### src/rtl/push_conditioner.sv
// push_conditioner: synchronize, debounce and auto-repeat five push buttons
module push_conditioner #(
  parameter int DEBOUNCE_CNT = 20,
  parameter int REPEAT_DELAY = 500,
  parameter int REPEAT_RATE  = 100
) (
  input  logic       clk,
  input  logic       resetn,
  input  logic       sample_en,
  input  logic [4:0] push,
  output logic [4:0] level,
  output logic [4:0] press,
  output logic [4:0] rel,
  output logic [4:0] rpt,
  output logic [4:0] step
);
  localparam logic [15:0] DB = 16'(DEBOUNCE_CNT);
  localparam logic [15:0] RD = 16'(REPEAT_DELAY);
  localparam logic [15:0] RR = 16'(REPEAT_RATE);
  typedef enum logic [1:0] {IDLE, DELAY, REPEAT} state_t;
  logic [4:0] s1, s;
  // two-flop synchronizer on every raw button; only s feeds later logic
  always_ff @(posedge clk or negedge resetn)
    if (!resetn) {s, s1} <= '0;
    else {s, s1} <= {s1, push};
  assign step = press | rpt;
  for (genvar i = 0; i < 5; i++) begin : g_bit
    logic [15:0] db_cnt, hold_cnt, hold_lim;
    logic lvl, prs, rls, rp, flip;
    state_t state;
    assign flip = sample_en && (s[i] != lvl) && (db_cnt + 16'd1 == DB);
    assign hold_lim = (state == DELAY) ? RD : RR;
    assign level[i] = lvl;
    assign press[i] = prs;
    assign rel[i] = rls;
    assign rpt[i] = rp;
    // debounce: count strobes while s differs from level, flip level at the terminal count
    always_ff @(posedge clk or negedge resetn)
      if (!resetn) begin
        db_cnt <= '0;
        lvl    <= 1'b0;
        prs    <= 1'b0;
        rls    <= 1'b0;
      end else begin
        prs    <= flip && !lvl;
        rls    <= flip && lvl;
        db_cnt <= (s[i] == lvl || flip) ? '0 : sample_en ? db_cnt + 16'd1 : db_cnt;
        lvl    <= flip ? ~lvl : lvl;
      end
    // repeat FSM: armed on the rising flip, first pulse after REPEAT_DELAY, then every REPEAT_RATE
    always_ff @(posedge clk or negedge resetn)
      if (!resetn) begin
        state    <= IDLE;
        hold_cnt <= '0;
        rp       <= 1'b0;
      end else begin
        rp <= 1'b0;
        if (flip) begin
          state    <= lvl ? IDLE : DELAY;
          hold_cnt <= '0;
        end else if (state != IDLE && sample_en) begin
          if (hold_cnt + 16'd1 == hold_lim) begin
            rp       <= 1'b1;
            hold_cnt <= '0;
            state    <= REPEAT;
          end else begin
            hold_cnt <= hold_cnt + 16'd1;
          end
        end
      end
  end
endmodule

### config.mk
export PLATFORM = asap7
export DESIGN_NAME = push_conditioner
export DESIGN_NICKNAME = d
export VERILOG_FILES = /design/src/rtl/push_conditioner.sv
export SDC_FILE = /design/constraint.sdc
export NUM_CORES = 1
export LEC_CHECK = 0
export ABC_AREA = 1
export BUFFER_PORTS_ARGS = -buffer_cell BUFx4_ASAP7_75t_R
export CORE_UTILIZATION = 35
export CORNER = BC
export DETAILED_ROUTE_END_ITERATION = 6
export SLEW_MARGIN = 20
export SYNTH_ARGS = -nofsm -noshare
export SYNTH_HDL_FRONTEND = slang
export SYNTH_SLANG_ARGS = --single-unit
### constraint.sdc
# times in ps, capacitances in fF
create_clock -name clk -period 730 [get_ports clk]
set_clock_uncertainty 15 [all_clocks]
set_input_delay 73 -clock clk [delete_from_list [all_inputs] [get_ports clk]]
set_output_delay 73 -clock clk [all_outputs]
set_load 2 [all_outputs]
### asap7_excerpts/config.mk
# Some lines of asap7/config.mk
# The design's config.mk overrides what is set with ?=.
export DONT_USE_CELLS          = *x1p*_ASAP7* *xp*_ASAP7*
export DONT_USE_CELLS          += SDF* ICG*
export IO_PLACER_H             ?= M4
export IO_PLACER_V             ?= M5
export PLACE_DENSITY ?= 0.60
export MIN_ROUTING_LAYER       ?= M2
export MIN_CLK_ROUTING_LAYER   ?= M4
export MAX_ROUTING_LAYER       ?= M7
### asap7_excerpts/tech.lef
# Some lines of asap7/lef/asap7_tech_1x_201209.lef
LAYER M2
  TYPE ROUTING ;
  DIRECTION HORIZONTAL ;
  WIDTH 0.018 ;
  PITCH 0.045 0.036 ;
END M2
LAYER M3
  TYPE ROUTING ;
  DIRECTION VERTICAL ;
  PITCH 0.036 ;
  WIDTH 0.018 ;
END M3
LAYER M4
  TYPE ROUTING ;
  DIRECTION HORIZONTAL ;
  PITCH 0.048 ;
  WIDTH 0.024 ;
END M4
LAYER M5
  TYPE ROUTING ;
  DIRECTION VERTICAL ;
  PITCH 0.048 ;
  WIDTH 0.024 ;
END M5
LAYER M6
  TYPE ROUTING ;
  DIRECTION HORIZONTAL ;
  PITCH 0.064 ;
  WIDTH 0.032 ;
END M6
LAYER M7
  TYPE ROUTING ;
  DIRECTION VERTICAL ;
  PITCH 0.064 ;
  WIDTH 0.032 ;
  TYPE ROUTING ;
  DIRECTION VERTICAL ;
END M7
# Some lines of asap7/lef/asap7sc7p5t_28_R_1x_220121a.lef
SITE asap7sc7p5t
  CLASS CORE ;
  SIZE 0.054 BY 0.270 ;
END asap7sc7p5t
### asap7_excerpts/setRC.tcl
# Some lines of asap7/setRC.tcl
# Resistance in kohm and capacitance in fF, per um of wire. Final timing uses extracted values instead.
set_layer_rc -layer M2 -resistance 4.62311E-02 -capacitance 1.84542E-01
set_layer_rc -layer M3 -resistance 3.63251E-02 -capacitance 1.53955E-01
set_layer_rc -layer M4 -resistance 2.03083E-02 -capacitance 1.89434E-01
set_layer_rc -layer M5 -resistance 1.93005E-02 -capacitance 1.71593E-01
set_layer_rc -layer M6 -resistance 1.18619E-02 -capacitance 1.76146E-01
set_layer_rc -layer M7 -resistance 1.25311E-02 -capacitance 1.47030E-01
set_wire_rc -signal -resistance 3.23151E-02 -capacitance 1.73323E-01
set_wire_rc -clock -resistance 5.13971E-02 -capacitance 1.44549E-01
### asap7_excerpts/cells.lib
/* Excerpt of the cell library that the flow read, with its values unchanged. Cells: for some kinds
   of gate, the type with the most total area after synthesis of run 1. Some cells of the worst
   setup path after synthesis of run 1 are included. Delay tables are given for some arcs of that
   path, cut to the rows and columns near its slews and loads. Where several tables fit an arc's
   edges, the slowest sets its delay; tables that set no delay on this path are left out. The other
   tables are samples, cut to their first index points. All files have the units and conditions of
   the first. Everything else is left out. */
/* asap7/lib/NLDM/asap7sc7p5t_AO_RVT_FF_nldm_211120.lib.gz */
library (asap7sc7p5t_AO_RVT_FF_nldm_211120) {
  delay_model : table_lookup;
  capacitive_load_unit (1,ff);
  leakage_power_unit : "1pW";
  time_unit : "1ps";
  voltage_unit : "1V";
  nom_temperature : 0;
  nom_voltage : 0.77;
  operating_conditions (PVT_0P77V_0C) {
    process : 1;
    temperature : 0;
    voltage : 0.77;
  }
  lu_table_template (delay_template_7x7_x1) {
    variable_1 : input_net_transition;
    variable_2 : total_output_net_capacitance;
  }
  cell (AOI21x1_ASAP7_75t_R) {
    area : 0.11664;
    pin (Y) {
      direction : output;
      function : "(!A1 * !B) + (!A2 * !B)";
      timing () {
        related_pin : "A2";
        timing_sense : negative_unate;
        timing_type : combinational;
        cell_rise (delay_template_7x7_x1) {
          index_1 ("10, 20, 40");
          index_2 ("5.76, 11.52");
          values ( \
            "21.6687, 36.3202", \
            "24.143, 38.7732", \
            "28.7235, 43.594" \
          );
        }
      }
    }
    pin (A1) {
      direction : input;
      capacitance : 1.23979;
      rise_capacitance : 1.22328;
      fall_capacitance : 1.23979;
    }
    pin (A2) {
      direction : input;
      capacitance : 1.08977;
      rise_capacitance : 1.08884;
      fall_capacitance : 1.08977;
    }
    pin (B) {
      direction : input;
      capacitance : 1.24162;
      rise_capacitance : 1.24162;
      fall_capacitance : 1.23913;
    }
  }
}
/* asap7/lib/NLDM/asap7sc7p5t_INVBUF_RVT_FF_nldm_220122.lib.gz */
library (asap7sc7p5t_INVBUF_RVT_FF_nldm_211120) {
  lu_table_template (delay_template_7x7_x1) {
    variable_1 : input_net_transition;
    variable_2 : total_output_net_capacitance;
  }
  cell (BUFx6f_ASAP7_75t_R) {
    area : 0.1458;
    pin (Y) {
      direction : output;
      function : "A";
      timing () {
        related_pin : "A";
        timing_sense : positive_unate;
        timing_type : combinational;
        cell_rise (delay_template_7x7_x1) {
          index_1 ("40, 80");
          index_2 ("5.76, 11.52");
          values ( \
            "20.5212, 23.5191", \
            "25.1298, 28.2278" \
          );
        }
      }
    }
    pin (A) {
      direction : input;
      capacitance : 1.33316;
      rise_capacitance : 1.33316;
      fall_capacitance : 1.32962;
    }
  }
}
/* asap7/lib/NLDM/asap7sc7p5t_OA_RVT_FF_nldm_211120.lib.gz */
library (asap7sc7p5t_OA_RVT_FF_nldm_211120) {
  lu_table_template (delay_template_7x7_x1) {
    variable_1 : input_net_transition;
    variable_2 : total_output_net_capacitance;
  }
  cell (OAI21x1_ASAP7_75t_R) {
    area : 0.11664;
    leakage_power () {
      value : 91.5746;
    }
    pin (Y) {
      direction : output;
      function : "(!A1 * !A2) + (!B)";
      timing () {
        related_pin : "B";
        timing_sense : negative_unate;
        timing_type : combinational;
        when : "(!A1 * A2)";
        cell_rise (delay_template_7x7_x1) {
          index_1 ("10, 20, 40");
          index_2 ("0.72, 1.44");
          values ( \
            "5.77036, 7.0775", \
            "7.50921, 9.28714", \
            "9.86958, 12.2873" \
          );
        }
      }
    }
    pin (A1) {
      direction : input;
      capacitance : 1.23921;
      rise_capacitance : 1.23921;
      fall_capacitance : 1.22492;
    }
    pin (A2) {
      direction : input;
      capacitance : 1.07892;
      rise_capacitance : 1.07761;
      fall_capacitance : 1.07892;
    }
    pin (B) {
      direction : input;
      capacitance : 1.37889;
      rise_capacitance : 1.37827;
      fall_capacitance : 1.37889;
    }
  }
}
/* asap7/lib/NLDM/asap7sc7p5t_SIMPLE_RVT_FF_nldm_211120.lib.gz */
library (asap7sc7p5t_SIMPLE_RVT_FF_nldm_250407) {
  lu_table_template (delay_template_7x7) {
    variable_1 : input_net_transition;
    variable_2 : total_output_net_capacitance;
  }
  cell (NAND2x1_ASAP7_75t_R) {
    area : 0.08748;
    cell_leakage_power : 73.0228;
    leakage_power () {
      value : 73.0228;
    }
    pin (Y) {
      direction : output;
      function : "(!A) + (!B)";
      timing () {
        related_pin : "B";
        timing_sense : negative_unate;
        timing_type : combinational;
        cell_rise (delay_template_7x7) {
          index_1 ("10, 20, 40");
          index_2 ("0.72, 1.44, 2.88, 5.76");
          values ( \
            "7.80387, 9.91639, 13.8902, 21.6295", \
            "10.0462, 12.84, 17.2648, 25.0184", \
            "13.3297, 16.99, 22.7989, 31.8865" \
          );
        }
      }
    }
    pin (A) {
      direction : input;
      capacitance : 1.07898;
      rise_capacitance : 1.07898;
      fall_capacitance : 1.04531;
    }
    pin (B) {
      direction : input;
      capacitance : 1.08055;
      rise_capacitance : 1.07894;
      fall_capacitance : 1.08055;
    }
  }
  cell (NOR2x1_ASAP7_75t_R) {
    area : 0.08748;
    cell_leakage_power : 45.8729;
    leakage_power () {
      value : 45.8729;
    }
    pin (Y) {
      direction : output;
      function : "(!A * !B)";
      timing () {
        related_pin : "B";
        timing_sense : negative_unate;
        timing_type : combinational;
        cell_fall (delay_template_7x7) {
          index_1 ("5, 10, 20, 40, 80");
          index_2 ("2.88, 5.76");
          values ( \
            "11.061, 17.8188", \
            "12.5792, 19.3799", \
            "15.6103, 22.5113", \
            "20.0074, 28.5541", \
            "25.8586, 37.1815" \
          );
        }
      }
    }
    pin (A) {
      direction : input;
      capacitance : 1.08944;
      rise_capacitance : 1.05275;
      fall_capacitance : 1.08944;
    }
    pin (B) {
      direction : input;
      capacitance : 1.10419;
      rise_capacitance : 1.10419;
      fall_capacitance : 1.10223;
    }
  }
  cell (XOR2x2_ASAP7_75t_R) {
    area : 0.16038;
    cell_leakage_power : 157.72;
    leakage_power () {
      value : 157.72;
    }
    pin (Y) {
      direction : output;
      function : "(A * !B) + (!A * B)";
    }
    pin (A) {
      direction : input;
      capacitance : 0.995826;
      rise_capacitance : 0.918719;
      fall_capacitance : 0.995826;
    }
    pin (B) {
      direction : input;
      capacitance : 1.08174;
      rise_capacitance : 1.08174;
      fall_capacitance : 1.0752;
    }
  }
}
/* asap7/lib/NLDM/asap7sc7p5t_SEQ_RVT_FF_nldm_220123.lib */
library (asap7sc7p5t_SEQ_RVT_FF_nldm_220123) {
  lu_table_template (delay_template_7x7) {
    variable_1 : input_net_transition;
    variable_2 : total_output_net_capacitance;
  }
  power_lut_template (passive_power_template_7x1) {
    variable_1 : input_transition_time;
  }
  cell (DFFASRHQNx1_ASAP7_75t_R) {
    area : 0.37908;
    leakage_power () {
      value : 190.671;
    }
    pin (QN) {
      direction : output;
      function : "IQN";
      timing () {
        related_pin : "CLK";
        timing_sense : non_unate;
        timing_type : rising_edge;
        cell_rise (delay_template_7x7) {
          index_1 ("5, 10");
          index_2 ("2.88, 5.76");
          values ( \
            "46.3054, 55.9834", \
            "47.8334, 57.5094" \
          );
        }
      }
    }
    pin (CLK) {
      direction : input;
      capacitance : 0.503152;
      rise_capacitance : 0.503152;
      fall_capacitance : 0.502958;
      internal_power () {
        when : "(!D * !RESETN * !SETN * !QN)";
        rise_power (passive_power_template_7x1) {
          index_1 ("5, 10");
          values ( \
            "0.3345, 0.32966" \
          );
        }
      }
    }
    pin (D) {
      direction : input;
      capacitance : 0.623429;
      rise_capacitance : 0.623429;
      fall_capacitance : 0.620511;
    }
    pin (RESETN) {
      direction : input;
      capacitance : 0.802909;
      rise_capacitance : 0.802909;
      fall_capacitance : 0.800303;
    }
    pin (SETN) {
      direction : input;
      capacitance : 1.16446;
      rise_capacitance : 1.16211;
      fall_capacitance : 1.16446;
    }
    ff (IQN,IQNN) {
      clear : "!SETN";
      clocked_on : "CLK";
      next_state : "!D";
      preset : "!RESETN";
    }
  }
}
The excerpt's cells in the synthesized netlist of run 1
Cells by type: DFFASRHQNx1 (count 200, total area 75.816 um^2); NAND2x1 (count 283, total area 24.757 um^2); OAI21x1 (count 174, total area 20.295 um^2); XOR2x2 (count 100, total area 16.038 um^2); NOR2x1 (count 176, total area 15.396 um^2); AOI21x1 (count 47, total area 5.482 um^2); BUFx6f (count 9, total area 1.312 um^2); other types (29) (count 583, total area 49.280 um^2); all cells (count 1572, total area 208.377 um^2).

Worst setup path after synthesis of run 1, arc by arc
Ideal clock, no wire load.

Path type: register to register. Launch clock arrival: 0.0 ps.

Arcs: DFFASRHQNx1 (arc CLK -> QN, transitions rise -> rise, input slew 0.0 ps, fanout 4, output load 5.55 fF, cell delay 53.8 ps); NOR2x2 (arc A -> Y, transitions rise -> fall, input slew 42.7 ps, fanout 5, output load 5.24 fF, cell delay 21.3 ps); NAND2x2 (arc A -> Y, transitions fall -> rise, input slew 24.8 ps, fanout 3, output load 4.25 fF, cell delay 17.9 ps); NOR2x2 (arc B -> Y, transitions rise -> fall, input slew 21.3 ps, fanout 6, output load 6.43 fF, cell delay 16.9 ps); NAND2x1 (arc B -> Y, transitions fall -> rise, input slew 21.6 ps, fanout 2, output load 2.18 fF, cell delay 15.5 ps); NOR2x1 (arc B -> Y, transitions rise -> fall, input slew 21.5 ps, fanout 3, output load 3.25 fF, cell delay 16.8 ps); NAND2x1 (arc B -> Y, transitions fall -> rise, input slew 21.7 ps, fanout 2, output load 1.79 fF, cell delay 14.3 ps); AOI21x1 (arc A1 -> Y, transitions rise -> fall, input slew 19.5 ps, fanout 1, output load 1.08 fF, cell delay 10.5 ps); NAND2x1 (arc B -> Y, transitions fall -> rise, input slew 12.7 ps, fanout 1, output load 1.10 fF, cell delay 9.6 ps); NOR2x1 (arc B -> Y, transitions rise -> fall, input slew 14.0 ps, fanout 4, output load 4.35 fF, cell delay 17.3 ps); AOI21x1 (arc A2 -> Y, transitions fall -> rise, input slew 26.3 ps, fanout 7, output load 7.81 fF, cell delay 30.8 ps); BUFx6f (arc A -> Y, transitions rise -> rise, input slew 51.1 ps, fanout 10, output load 10.79 fF, cell delay 24.4 ps); NAND2x1 (arc B -> Y, transitions rise -> fall, input slew 15.3 ps, fanout 1, output load 1.38 fF, cell delay 8.9 ps); OAI21x1 (arc B -> Y, transitions fall -> rise, input slew 12.8 ps, fanout 1, output load 0.62 fF, cell delay 6.1 ps).

Arrival: 264.2 ps. Data required time: 699.9 ps. Setup slack: 435.8 ps.

==> results of run 1 <==
==> sequential cells by signal, indices dropped and copies added, names as in the netlist <==
register	flops
s1	5
g_bit.lvl	5
g_bit.rls	5
g_bit.hold_cnt	80
g_bit.state	10
s	5
g_bit.db_cnt	80
g_bit.rp	5
g_bit.prs	5
==> where the power goes <==
| group | internal [mW] | switching (mW) |
|---|---|---|
| logic | 0.104 | 0.159 |
| registers | 0.320 | 0.0496 |
| clock network | 0.250 | 0.175 |
==> placed cells by master, fill, tap and decap left out, types with 27 or more instances in the layout <==
master,netlist,final
AND2x2_ASAP7_75t_R,39,39
AND3x1_ASAP7_75t_R,29,29
AO21x1_ASAP7_75t_R,27,27
AOI21x1_ASAP7_75t_R,47,47
BUFx4_ASAP7_75t_R,0,32
DFFASRHQNx1_ASAP7_75t_R,200,200
INVx1_ASAP7_75t_R,262,262
NAND2x1_ASAP7_75t_R,283,283
NAND3x1_ASAP7_75t_R,56,56
NOR2x1_ASAP7_75t_R,176,176
OAI21x1_ASAP7_75t_R,174,174
TIEHIx1_ASAP7_75t_R,1,200
XOR2x2_ASAP7_75t_R,100,100
==> cells by family (layout without fill, tap and decap cells) <==
logic type             after synthesis  count (layout)
AO/OA/AOI/OAI                      266             266
AND/OR/NAND/NOR                    684             684
flip-flops                         200             200
buffers and inverters              312             338
other                                1             200
XOR/XNOR                           109             109
==> how the worst max path moves through the flow <==
stage / startpoint / slack, ps / endpoint / depth (start not counted)
after detailed placement: sample_en / 338 / g_bit[1].hold_cnt[6] / 10
final: g_bit[0].db_cnt[4] / 362 / g_bit[0].db_cnt[10] / 10
after CTS: g_bit[0].db_cnt[5] / 366 / g_bit[0].db_cnt[15] / 11
after floorplan: g_bit[4].db_cnt[0] / 436 / g_bit[4].hold_cnt[8] / 13
after global placement: sample_en / 344 / g_bit[1].hold_cnt[2] / 10
after global routing: g_bit[0].db_cnt[5] / 350 / g_bit[0].db_cnt[11] / 11
==> area by class of cell <==
class / instances / area [µm²] / share of cell area [%]
timing repair buffer: 40 / 4.33 / 1.89
tie: 200 / 8.75 / 3.81
clock buffer: 24 / 6.28 / 2.74
tap: 180 / 5.25 / 2.29
multi-input combinational: 1059 / 116 / 50.8
sequential: 200 / 75.8 / 33.1
clock inverter: 8 / 0.744 / 0.324
inverter: 266 / 11.7 / 5.12
==> metal layers <==
layer  track usage, %  vias to the layer above
M4               1.49                       38
M6                  0                        0
M1                  -                     5063
M7                  0                        -
M5               1.67                        0
M2               13.7                     7068
M3               12.1                      274
==> what timing repair did <==
item	4_1_cts	5_1_grt
endpoints found under the hold margin	5	0
hold buffers	5	0
resized for setup	0	0
==> worst reg2reg max path, stage delays in order (launching register included) <==
cell and delay (ps):
DFFASRHQNx1_ASAP7_75t_R 59, INVx1_ASAP7_75t_R 18, NAND3x1_ASAP7_75t_R 29, NOR2x2_ASAP7_75t_R 23, NAND2x1_ASAP7_75t_R 22, NAND2x1_ASAP7_75t_R 16, NAND2x1_ASAP7_75t_R 13, NOR2x1_ASAP7_75t_R 18
NAND3x2_ASAP7_75t_R 55, NAND3x1_ASAP7_75t_R 62, OAI21x1_ASAP7_75t_R 23
==> through the flow <==
stage	instance area [µm²]	setup WS, ps	utilization, %	total power [mW]	hold WS, ps
final	229	362	38.7	1.06	8.51
after global routing	229	350	38.7	1.10	4.23
after CTS	229	366	38.7	1.07	3.78
after detailed placement	221	338	37.4	0.639	16.2
after global placement	221	344	37.4	0.636	17.0
after floorplan	217	436	-	0.612	15.8
==> results.ini, run 1 <==
[synth]
synthAdderAreaFrac_pct=0
fraction_of_registers_with_async_set_or_reset_after_synthesis_pct=100
yosys-top-cells-area=DFFASRHQNx1_ASAP7_75t_R (36%), NAND2x1_ASAP7_75t_R (12%), OAI21x1_ASAP7_75t_R (9.7%)
most_numerous_cell_types_in_the_synthesized_netlist=NAND2x1_ASAP7_75t_R (283), INVx1_ASAP7_75t_R (262), DFFASRHQNx1_ASAP7_75t_R (200)
synth_largest_area_cell=DFFASRHQNx1_ASAP7_75t_R
synth.cell_area_um2=208
synth-seq-area-share_pct=36.4
postSynth.topFlopCell=DFFASRHQNx1_ASAP7_75t_R
post_synth.cell_area_avg_um2=0.133
synthDistinctLibCells=36
postSynthCellCount=1572
synth_compound_area_share_pct=14.6
yosysMostFrequentCell=NAND2x1_ASAP7_75t_R
largest_family_of_logic_cells_by_synthesized_area=simple AND/OR/NAND/NOR gates
postSynthRegisterBits=200
post_synth_xor_area_fraction_pct=8.40
synth-simple-area-share_pct=32.8
yosys_warnings=1
synth_largest_type_area_fraction_pct=36.4

[placed_design]
hpwlAfterDp_um=2380
placedCellCount=1938
finalWeightedCongestion=0.547
portBuffers=32

[routing]
routed-via-count=12443
drt_pre_antenna_iters=3
m3_length_um=1650
route.antenna.remaining_nets=0
viasPerCell=6.29
routed_wl_um=3240
detail_route.iter0.violations=129
m4_length_um=136
wl_m2_um=1390
routed.top_layer=M5
avgRoutedWirePerCell_um=1.64
drc=0

[layout]
final_layout_size_suffix_gt1_share_pct=16.1
flow.area_growth_from_synthesis_pct=10.0
filler_cell_count=2847
nets=1792
layout.cells.non_filler=1977
antennaDiodeCount=0

[power_and_ir_drop]
p_leak_nw=120
vdd_drop_max_mv=2.26
pwr_density_cell_nw_per_um2=4620

[critical_path]
critical_path.slowest_cell=DFFASRHQNx1_ASAP7_75t_R
critPathTopFamily=simple AND/OR/NAND/NOR gates
cp.buffers_inverters=1
timing.setup.critical_path_class=reg -> reg
crit_path_start_kind=flop
crit_required_ps=761
r2r-end=g_bit[0].db_cnt[10]
cp_cell_sequence=INVx1 -> NAND3x1 -> NOR2x2 -> NAND2x1 -> NAND2x1 -> NAND2x1 -> NOR2x1 -> NAND3x2 -> NAND3x1 -> OAI21x1
critical_path.most_common_cell=NAND2x1_ASAP7_75t_R
critPathMaxFanout=21
worstSetupEndpointType=flop
r2r_slack_ps=362
cp.arrival_ps=398
beginning_of_the_worst_register_to_register_path=g_bit[0].db_cnt[4]
rr_worst_depth=10
cpPeakStageDelay_ps=59

[sta]
timing_hold_violations_final=0
fmax_mhz=2720
finalSetupViolCount=0
maxSlewViolCount=0
rsz_0062_raised_after_global_routing=no
min_period_ps=368
final.setup.tns_ps=0
worstMarginPinSlew_ps=164
slew-limit-headroom_pct=48.7
finalCritPeriodShare_pct=50.3

[grt]
grt_pass1_wl_um=5510
grtUsageTotal_pct=5.93
grt_pass1_vias=12053
grt_max_degree=111
globalRouteOverflowTotal=0

[clock_tree]
clockBufferDepth=2
cts.reportedPaths.clkPinSlew_ps=11
cts_setup_buffers=0
cts_inserted_buffers=17
cts_tree=built
clkLatencyLatePin_ps=65
clk_root_buffer_cell=BUFx8_ASAP7_75t_R
htree_levels=4
clock-sinks=200

[floorplanning]
starting_density_of_the_core_pct=35.2
std_cell_rows=90
die-height_um=26.4
dieArea_um2=697
floorplan.core_area_um2=592
io_pins=33
die_width_um=26.4

[outcome]
status=finished, final reports clean

[flow_run]
max_cap_violations=0

[worst_hold_path]
holdCritPathClass=in -> async

Note: power is estimated with default switching activity, not from simulation.
==> run 2, diff against run 1 <==
==> constraint.sdc (replaced) <==
# times in ps, capacitances in fF
create_clock -name clk -period 330 [get_ports clk]
set_clock_uncertainty 15 [all_clocks]
set_input_delay 33 -clock clk [delete_from_list [all_inputs] [get_ports clk]]
set_output_delay 33 -clock clk [all_outputs]
set_load 2 [all_outputs]
==> run 2 against run 1 <==
  * Cell area rose by 1.6%
  * Sequential share of layout area shrank 0.53 points
  * Power increased by 130%
  * Critical path depth is 3 higher
  * Global-route usage up 0.19 points
  * Clock-buffer cell count unchanged
  * Core utilization rose by 0.63 points
  * Via count up 2.3%
  * First-iteration DRC count rose by 7.8%
  * Final cell count rose by 2.2%
  * Wire length increased by 2.5%
  * Critical path type unchanged
  * Critical endpoint is now g_bit[2].hold_cnt[0]
==> results.ini, run 2 (same netlist as run 1, synthesis figures left out) <==
[routing]
routed-via-count=12733  ; +2.3%
avgRoutedWirePerCell_um=1.64  ; +0.29%
drc=0  ; unchanged
drt_pre_antenna_iters=4  ; +1
detail_route.iter0.violations=139  ; +7.8%
routed_wl_um=3320  ; +2.5%
viasPerCell=6.30  ; +0.15%
route.antenna.remaining_nets=0  ; unchanged

[sta]
timing_hold_violations_final=0  ; unchanged
min_period_ps=307  ; -60.1 ps
worstMarginPinSlew_ps=136  ; -28.2 ps
fmax_mhz=3250  ; +20%
finalCritPeriodShare_pct=93.1  ; +43 points
rsz_0062_raised_after_global_routing=no
finalSetupViolCount=0  ; unchanged
slew-limit-headroom_pct=57.5  ; +8.8 points
final.setup.tns_ps=0  ; unchanged
maxSlewViolCount=0  ; unchanged
timing.hold.ws_ps=6.31  ; -2.20 ps

[power_and_ir_drop]
pwr_density_cell_nw_per_um2=10300  ; +120%
vdd_drop_max_mv=5.77  ; +160%
swShare_pct=35.6  ; -0.65 points
combinational_fraction_of_design_power_pct=25.2  ; +0.3 points
clock_power_share_pct=40.8  ; +0.6 points
power.switching_mw=0.852  ; +120%
p_leak_nw=123  ; +2.7%
p_int_mw=1.54  ; +130%
seq_power_share_pct=34.0  ; -0.9 points

[grt]
grt_pass1_vias=12324  ; +2.2%
grt_max_degree=43  ; -61%
grtUsageTotal_pct=6.12  ; +0.19 points
globalRouteOverflowTotal=0  ; unchanged
grt_pass1_wl_um=5660  ; +2.7%

[critical_path]
critical_path.slowest_cell=DFFASRHQNx1_ASAP7_75t_R
worstSetupEndpointType=flop
critPathTopFamily=simple AND/OR/NAND/NOR gates
crit_path_start_kind=flop
cp.buffers_inverters=1  ; unchanged
critical_path.most_common_cell=NAND2x1_ASAP7_75t_R
timing.setup.critical_path_class=reg -> reg
r2r_slack_ps=23  ; -340 ps
cpPeakStageDelay_ps=57  ; about the same
cp.arrival_ps=338  ; -61 ps
critPathMaxFanout=14  ; -33%
cp_cell_sequence=NOR2x2 -> NAND2x1 -> NOR2x1 -> NAND2x1 -> NOR2x1 -> NAND3x1 -> NAND2x1 -> NAND2x1 -> NOR2x2 -> AOI21x1 -> NAND2x1 -> BUFx3 -> OAI21x1
crit_required_ps=360  ; -401 ps

[floorplanning]
dieArea_um2=697  ; unchanged
std_cell_rows=90  ; unchanged
die_width_um=26.4  ; unchanged
floorplan.core_area_um2=592  ; unchanged
die-height_um=26.4  ; unchanged
io_pins=33  ; unchanged
starting_density_of_the_core_pct=35.2  ; unchanged

[placed_design]
hpwlAfterDp_um=2480  ; +4.3%
finalWeightedCongestion=0.547  ; about the same
portBuffers=32  ; unchanged

[clock_tree]
cts_inserted_buffers=17  ; unchanged
clkLatencyLatePin_ps=63  ; about the same
clk_root_buffer_cell=BUFx8_ASAP7_75t_R
cts_resized=0  ; unchanged
clockBufferDepth=2  ; unchanged
clock-sinks=200  ; unchanged
cts.reportedPaths.clkPinSlew_ps=12  ; about the same
cts_tree=built
htree_levels=4  ; unchanged

[layout]
finalCoreUtilization_pct=39.4  ; +0.63 points
nets=1835  ; +2.4%
most_frequent_standard_cell_in_the_layout_excluding_fill_and_tap_cells=NAND2x1_ASAP7_75t_R
mostFrequentLayoutCells=NAND2x1_ASAP7_75t_R (283), INVx1_ASAP7_75t_R (262), DFFASRHQNx1_ASAP7_75t_R (200), TIEHIx1_ASAP7_75t_R (200), NOR2x1_ASAP7_75t_R (176)
final_layout_size_suffix_gt1_share_pct=18.1  ; +2.0 points
reg_top3=g_bit.db_cnt x80, g_bit.hold_cnt x80, g_bit.state x10
flow.area_growth_from_synthesis_pct=11.8
antennaDiodeCount=0  ; unchanged

[flow_run]
max_cap_violations=0  ; unchanged

[outcome]
status=finished, final reports clean

[worst_hold_path]
holdCritPathClass=in -> reg

## run 2: cell count changes in the layout (fill, tap and decap cells not counted), sizes merged
cell  change
BUF      +43
## run 2: area by class of cell
| class | count | area [µm²] |
|---|---|---|
| repair buffers | 83 | 7.67 |
| inverters | 266 | 11.7 |
| flip-flops and latches | 200 | 75.8 |
| fillers | 2876 | 359 |
| clock buffers | 24 | 6.71 |
| clock inverters | 8 | 0.685 |
| multi-input cells | 1059 | 116 |
| well taps | 180 | 5.25 |
| tie cells | 200 | 8.75 |
## run 2: final timing paths
kind	startpoint	to	cells past startpoint
setup reg to reg	g_bit[2].db_cnt[0]	g_bit[2].hold_cnt[0]	13
max in group asynchronous	resetn	g_bit[4].hold_cnt[7]	5
hold / removal	push[0]	s1[0]	5
hold reg to reg	s1[4]	s[4]	1
setup / recovery	g_bit[2].db_cnt[0]	g_bit[2].hold_cnt[0]	13
min in group asynchronous	resetn	g_bit[2].hold_cnt[1]	4
## run 2: worst register-to-register path, stage by stage (launching register included)
cell	delay, ps
DFFASRHQNx1_ASAP7_75t_R	57
NOR2x2_ASAP7_75t_R	21
NAND2x1_ASAP7_75t_R	22
NOR2x1_ASAP7_75t_R	14
NAND2x1_ASAP7_75t_R	15
NOR2x1_ASAP7_75t_R	18
NAND3x1_ASAP7_75t_R	15
NAND2x1_ASAP7_75t_R	18
NAND2x1_ASAP7_75t_R	18
NOR2x2_ASAP7_75t_R	13
AOI21x1_ASAP7_75t_R	15
NAND2x1_ASAP7_75t_R	8
BUFx3_ASAP7_75t_R	26
OAI21x1_ASAP7_75t_R	18
## run 2: what timing repair did
item | 4_1_cts | 5_1_grt
hold buffers | 24 | 0
endpoints found under the hold margin | 68 | 0
setup endpoints to repair | 0 | 1
setup buffers | 0 | 2
## run 2: metrics by stage
stage,instances,cell area [µm²],total power [mW],worst slack (ps)
2_1_floorplan,1771,217,1.35,35.8
5_1_grt,2020,233,2.48,7.77
6_report,2020,233,2.39,22.6
3_3_place_gp,1962,224,1.42,19.8
4_1_cts,2018,233,2.42,9.14
3_5_place_dp,1962,224,1.43,15.7
## run 2: power groups by stage
stage,combinational [mW],clock (mW),sequential [mW]
after floorplan,0.532,0,0.821
after global placement,0.593,0,0.826
after detailed placement,0.600,0,0.827
after CTS,0.607,0.998,0.815
after global routing,0.635,1.03,0.820
final,0.603,0.978,0.814
## run 2: per-layer routing
metal,track usage (%),vias up,routed length [µm]
M7,0,-,0
M6,0,0,0
M5,1.65,0,60
M4,1.53,47,150
M3,12.4,295,1680
M2,14.4,7242,1430
M1,-,5149,-
